## config.mk

```make
export PLATFORM = asap7
export DESIGN_NAME = beam_scan_ctrl
export DESIGN_NICKNAME = d
export VERILOG_FILES = /design/src/rtl/beam_scan_ctrl.sv
export SDC_FILE = /design/constraint.sdc
export NUM_CORES = 2
export LEC_CHECK = 0
export BUFFER_PORTS_ARGS = -buffer_cell BUFx2_ASAP7_75t_R
export CAP_MARGIN = 20
export CORE_ASPECT_RATIO = 0.75
export CORE_MARGIN = 1
export CORE_UTILIZATION = 60
export CORNER = BC
export DETAILED_ROUTE_END_ITERATION = 8
export GPL_ROUTABILITY_DRIVEN = 0
export GPL_TIMING_DRIVEN = 0
export PLACE_DENSITY_LB_ADDON = 0.25
export SYNTH_ARGS = -nofsm -noshare
export SYNTH_HDL_FRONTEND = slang
export SYNTH_SLANG_ARGS = --single-unit
```

## constraint.sdc

```tcl
# times in ps, capacitances in fF
create_clock -name clk -period 2010 [get_ports clk]
set_input_delay 100.5 -clock clk [delete_from_list [all_inputs] [get_ports clk]]
set_output_delay 100.5 -clock clk [all_outputs]
set_load 10 [all_outputs]
```

## src/rtl/beam_scan_ctrl.sv

```systemverilog
`default_nettype none
// ============================================================================
//  Module      : beam_scan_ctrl
//  Description : Steering-scan controller on the consuming end of a delay
//                bank. It steps delay_select through every direction, sums the
//                8 delayed PCM channels into one beam, and accumulates the beam
//                energy for each direction. At the end of the scan it reports
//                the direction with the highest energy. The summed beam is also
//                streamed out in every state for downstream audio use.
//  Optional    : `BEAM_SCAN_LOCK_EN -- when defined, delay_select is loaded
//                with best_dir on leaving DONE and held through IDLE.
//                When undefined, delay_select returns to 0 in IDLE.
//  Ports       : clk, rst (async, active-low)
//                start           - one-cycle scan request, accepted in IDLE
//                sample_valid    - one strobe per PCM sample period
//                delayed_pcm_bus - 8 x signed 19-bit, channel i at [19i+18:19i]
//                delay_select    - steering index to the delay bank
//                beam_out        - signed 22-bit channel sum
//                beam_valid      - beam_out updated this cycle
//                busy / done     - scan in progress / one-cycle completion
//                best_dir        - winning direction
//                best_energy     - energy of best_dir
//  Revision    : 1.0 - initial release
// ============================================================================
module beam_scan_ctrl #(
    parameter int NUM_DIRS = 4,
    parameter int SETTLE   = 32,
    parameter int DWELL    = 256,
    parameter int ACC_W    = 48
) (
    input  logic             clk,
    input  logic             rst,
    input  logic             start,
    input  logic             sample_valid,
    input  logic [151:0]     delayed_pcm_bus,
    output logic [4:0]       delay_select,
    output logic [21:0]      beam_out,
    output logic             beam_valid,
    output logic             busy,
    output logic             done,
    output logic [4:0]       best_dir,
    output logic [ACC_W-1:0] best_energy
);

    localparam int c_sq_w     = 44;
    localparam int c_sum_w    = ((ACC_W > c_sq_w) ? ACC_W : c_sq_w) + 1;
    localparam int c_cnt_max  = (SETTLE > DWELL) ? SETTLE : DWELL;
    localparam int c_cnt_w    = $clog2(c_cnt_max + 1);

    localparam logic [c_cnt_w-1:0] c_settle_last = c_cnt_w'(SETTLE - 1);
    localparam logic [c_cnt_w-1:0] c_dwell_last  = c_cnt_w'(DWELL - 1);
    localparam logic [4:0]         c_last_dir    = 5'(NUM_DIRS - 1);
    localparam logic [c_sum_w-1:0] c_acc_max_ext =
        {{(c_sum_w - ACC_W){1'b0}}, {ACC_W{1'b1}}};

    typedef enum logic [2:0] {
        S_IDLE    = 3'd0,
        S_SETTLE  = 3'd1,
        S_DWELL   = 3'd2,
        S_COMPARE = 3'd3,
        S_DONE    = 3'd4
    } state_t;

    state_t               r_state;
    state_t               w_state_nx;
    logic [4:0]           r_dir;
    logic [c_cnt_w-1:0]   r_cnt;
    logic [ACC_W-1:0]     r_acc;

    logic                 w_scan_init;
    logic                 w_cnt_inc;
    logic                 w_cnt_clr;
    logic                 w_acc_clr;
    logic                 w_acc_add;
    logic                 w_cmp;
    logic                 w_next_dir;
    logic                 w_leave_done;

    logic [21:0]          w_sum;
    logic [c_sq_w-1:0]    w_beam_ext;
    logic [c_sq_w-1:0]    w_sq;
    logic [c_sum_w-1:0]   w_acc_sum;
    logic [ACC_W-1:0]     w_acc_next;

    // ------------------------------------------------------------------
    // Beam path: 8 x 19-bit signed sum fits in 22 bits, so no overflow.
    // ------------------------------------------------------------------
    always_comb begin
        w_sum = '0;
        for (int i = 0; i < 8; i++) begin
            w_sum = w_sum + {{3{delayed_pcm_bus[19*i+18]}}, delayed_pcm_bus[19*i +: 19]};
        end
    end

    always_ff @(posedge clk or negedge rst) begin
        if (!rst) begin
            beam_out   <= '0;
            beam_valid <= 1'b0;
        end else begin
            beam_valid <= sample_valid;
            if (sample_valid) begin
                beam_out <= w_sum;
            end
        end
    end

    // ------------------------------------------------------------------
    // Energy: square of the registered beam. Sign-extending to 44 bits and
    // multiplying modulo 2^44 gives the exact square because |beam|^2 <= 2^42.
    // The sum is formed one bit wider than either operand so saturation can
    // be detected without wrap for any ACC_W.
    // ------------------------------------------------------------------
    assign w_beam_ext = {{22{beam_out[21]}}, beam_out};
    assign w_sq       = w_beam_ext * w_beam_ext;
    assign w_acc_sum  = {{(c_sum_w - ACC_W){1'b0}}, r_acc}
                      + {{(c_sum_w - c_sq_w){1'b0}}, w_sq};
    assign w_acc_next = (w_acc_sum > c_acc_max_ext) ? {ACC_W{1'b1}}
                                                    : w_acc_sum[ACC_W-1:0];

    // ------------------------------------------------------------------
    // FSM state register
    // ------------------------------------------------------------------
    always_ff @(posedge clk or negedge rst) begin
        if (!rst) begin
            r_state <= S_IDLE;
        end else begin
            r_state <= w_state_nx;
        end
    end

    // ------------------------------------------------------------------
    // FSM next-state and control strobes
    // ------------------------------------------------------------------
    always_comb begin
        w_state_nx   = r_state;
        busy         = (r_state != S_IDLE);
        done         = 1'b0;
        w_scan_init  = 1'b0;
        w_cnt_inc    = 1'b0;
        w_cnt_clr    = 1'b0;
        w_acc_clr    = 1'b0;
        w_acc_add    = 1'b0;
        w_cmp        = 1'b0;
        w_next_dir   = 1'b0;
        w_leave_done = 1'b0;
        case (r_state)
            S_IDLE: begin
                if (start) begin
                    w_scan_init = 1'b1;
                    w_state_nx  = S_SETTLE;
                end
            end
            S_SETTLE: begin
                if (beam_valid) begin
                    if (r_cnt == c_settle_last) begin
                        w_cnt_clr  = 1'b1;
                        w_acc_clr  = 1'b1;
                        w_state_nx = S_DWELL;
                    end else begin
                        w_cnt_inc = 1'b1;
                    end
                end
            end
            S_DWELL: begin
                if (beam_valid) begin
                    w_acc_add = 1'b1;
                    if (r_cnt == c_dwell_last) begin
                        w_cnt_clr  = 1'b1;
                        w_state_nx = S_COMPARE;
                    end else begin
                        w_cnt_inc = 1'b1;
                    end
                end
            end
            S_COMPARE: begin
                w_cmp = 1'b1;
                if (r_dir == c_last_dir) begin
                    w_state_nx = S_DONE;
                end else begin
                    w_next_dir = 1'b1;
                    w_state_nx = S_SETTLE;
                end
            end
            S_DONE: begin
                done         = 1'b1;
                w_leave_done = 1'b1;
                w_state_nx   = S_IDLE;
            end
            default: begin
                w_state_nx = S_IDLE;
            end
        endcase
    end

    // ------------------------------------------------------------------
    // Scan datapath: direction, counters, accumulator, best result
    // ------------------------------------------------------------------
    always_ff @(posedge clk or negedge rst) begin
        if (!rst) begin
            r_dir        <= '0;
            r_cnt        <= '0;
            r_acc        <= '0;
            delay_select <= '0;
            best_dir     <= '0;
            best_energy  <= '0;
        end else begin
            if (w_scan_init) begin
                r_dir        <= '0;
                delay_select <= '0;
                r_cnt        <= '0;
                r_acc        <= '0;
            end

            if (w_cnt_clr) begin
                r_cnt <= '0;
            end else if (w_cnt_inc) begin
                r_cnt <= r_cnt + 1'b1;
            end

            if (w_acc_clr) begin
                r_acc <= '0;
            end else if (w_acc_add) begin
                r_acc <= w_acc_next;
            end

            // Strict compare: ties keep the earlier direction. Direction 0
            // always overwrites so stale results from a prior scan vanish.
            if (w_cmp && ((r_dir == 5'd0) || (r_acc > best_energy))) begin
                best_energy <= r_acc;
                best_dir    <= r_dir;
            end

            if (w_next_dir) begin
                r_dir        <= r_dir + 5'd1;
                delay_select <= r_dir + 5'd1;
            end

            if (w_leave_done) begin
`ifdef BEAM_SCAN_LOCK_EN
                // Park the delay bank on the winning direction.
                delay_select <= best_dir;
`else
                delay_select <= '0;
`endif
            end
        end
    end

endmodule
`default_nettype wire

```

==> results.txt <==
Antenna viol nets, final: 0
Register area: 55.3 sq um
First-pass GRT wire length: 16100 um
Core box area: 756 sq um
Clock slew at reported path FFs: 13 ps
Leading cell types in the layout, fill and taps excluded: INVx1 (894), FAx1 (430), BUFx2 (384)
R2R setup slack: 879 ps
Largest net degree at the start of global routing: 53
# setup viols final: 0
Vias per cell: 7.49
Delay-heaviest family, CP: adder cells
Worst R2R Start: beam_out[0]$_DFFE_PN0P_
Starting DRC count in detailed routing: 903
CTS sink cnt: 146
Hold-fix buffers at CTS: 0
TritonCTS clock tree: done
Worst reg2reg path endpoint: r_acc[25]$_DFFE_PN0P_
Crit path required time: 2051 ps
Worst path slowest cell: FAx1
Maxcap violations: 0
Fin Setup TNS: 0 ps
CP Capture Point: r_acc[25]$_DFFE_PN0P_
CP Capture Type: register
GRT Overall Usage: 14.3%
Longest Clk Path Bufs: 2
Status: complete, no violations
Boundary Pins: 239
Post-DP HPWL: 8850 um
Initial Util: 60.4%
Area post-placement: 487 sq um
1st-pass router iterations: 4
H-tree depth: 4
Gr ovfl total: 0
Final Cell Area: 496 sq um
Fin nets: 4842
Worst slew pin tran: 140 ps
Synth Instances: 3851
Most used cell, CP: FAx1
CP startpoint kind: register
RSZ-0062 raised after global routing: no
CTS resizes: 0
CP max stage delay: 82 ps
Share of layout cells above drive strength 1: 38.5%
Ys flop type: DFFASRHQNx1
Chip width: 33.8 um
Die Height: 25.9 um
Die Footprint: 876 sq um
Most common cell after layout, fill and taps aside: INVx1
Layout area overhead: 8.75%
TritonCTS Buffers: 17
CP Depth: 35
F_max: 884 MHz
Endpoints failing hold: 0
Post-Syn Area per Cell: 0.118 sq um
Post-CTS Setup Inserts: 0
Reg2reg path depth: 35
Synth warn: 1
Max_slew headroom: 56.4%
Rows: 88
Routed WL: 10300 um
Minimum clock period after layout: 1131 ps
PortBufs: 238
Area occupied by multi-input gates: 350 sq um
Clock Skew: 28.2 ps
Worst-path fanout max: 10
Routed len/inst: 2.30 um
Worst hold path class: input port to register
Crit share post-route: 56.3%
Diode count: 0
Worst EP arrival: 1172 ps
FF+latch count, synth: 146
Sequential element share of the synthesized area: 12.1%
CP Launch Point: beam_out[0]$_DFFE_PN0P_
Async SR Flop Fraction: 100%
Slew Viols, Final: 0
Vias: 33600
Clock latency on the worst-skew pair: 81 ps
Critical path type: register to register
Number of fill cells: 4120
Residual DRC: 0
Post-synth cell types: 46
Root Buffer: BUFx8
Number of global-route vias before repair: 30000
Buffers and inverters on the worst path: 9
Post-Syn Area: 456 sq um
-- routing by layer --
layer / routed length [um] / vias up / track usage [%]
M6: 1 / 0 / 0
M7: 0 / - / 0
M5: 150 / 4 / 1.65
M3: 4750 / 2757 / 27.0
M2: 3770 / 18900 / 36.3
M1: - / 11800 / -
M4: 1630 / 158 / 5.48
-- worst reg2reg max path: cells and delay by family (launching register included) --
kind | cells | stage delay (ps)
xor+xnor | 3 | 104
fa+ha+maj | 7 | 353
buf+inv | 9 | 248
flops | 1 | 38
compound gates | 8 | 187
simple gates | 8 | 161
-- worst min-delay path by stage --
stage,slack (ps),start,end,cells after the start
5_1_grt,19,sample_valid,beam_valid$_DFF_PN0_,1
3_3_place_gp,39,best_dir[1]$_DFFE_PN0P_,best_dir[1]$_DFFE_PN0P_,1
4_1_cts,32,rst,delay_select[2]$_DFFE_PN0P_,1
6_report,22,sample_valid,beam_valid$_DFF_PN0_,1
2_1_floorplan,38,best_dir[1]$_DFFE_PN0P_,best_dir[1]$_DFFE_PN0P_,1
3_5_place_dp,40,best_energy[14]$_DFFE_PN0P_,best_energy[14]$_DFFE_PN0P_,1
-- synth_stat cells, types with 59 or more instances --
cell type      n  share of area (%)
XNOR2x2      329                 12
AO22x1        63                1.8
NAND2x1      121                2.3
FAx1         430                 19
AND2x2       141                2.7
MAJx2        217                6.2
AO21x1       162                3.1
OAI21x1       59                1.5
DFFASRHQNx1  146                 12
AND3x1        65                1.2
OR2x2        118                2.3
BUFx2        146                2.3
NOR2x1       284                5.4
XOR2x2       165                5.8
OA21x2       153                3.4
INVx1        894                8.6
-- sequential cells by signal, summed over array words and instances (netlist names) --
register and cells:
r_state 3, best_energy 48, beam_valid 1, r_cnt 9, beam_out 22, best_dir 5, delay_select 5, r_acc 48
r_dir 5
-- final cells by class --
cell class / instances / share of cell area (%)
multi-input combinational: 2658 / 70.6
clock buffer: 18 / 1.08
inverter: 894 / 7.88
sequential: 146 / 11.2
clock inverter: 14 / 0.705
tap: 221 / 1.30
tie: 146 / 1.29
timing repair buffer: 241 / 3.68
buffer: 152 / 2.29
-- kinds of logic after synthesis --
kind of cell	Yosys count	share of synthesized area [%]
buffers and inverters	1046	11.1
and+or+nand+nor	867	17.2
AOI/OAI and AO/OA	648	16.7
adders and majority gates	647	25.5
xor gates and xnor gates	496	17.4
DFF	146	12.1
other	1	0.00959
-- per-stage QoR --
stage | instances | setup slack (ps) | hold slack, ps | util (%)
2_1_floorplan | 3996 | 1044 | 38.1 | -
3_3_place_gp | 4455 | 915 | 39.4 | 64.4
3_5_place_dp | 4458 | 905 | 39.6 | 64.5
4_1_cts | 4490 | 899 | 31.7 | 65.7
5_1_grt | 4490 | 852 | 19.1 | 65.7
6_report | 4490 | 879 | 21.9 | 65.7
Power is left out: the tool's default activity adds up to more than one toggle a clock period on the data nets, which glitch-free logic cannot reach.
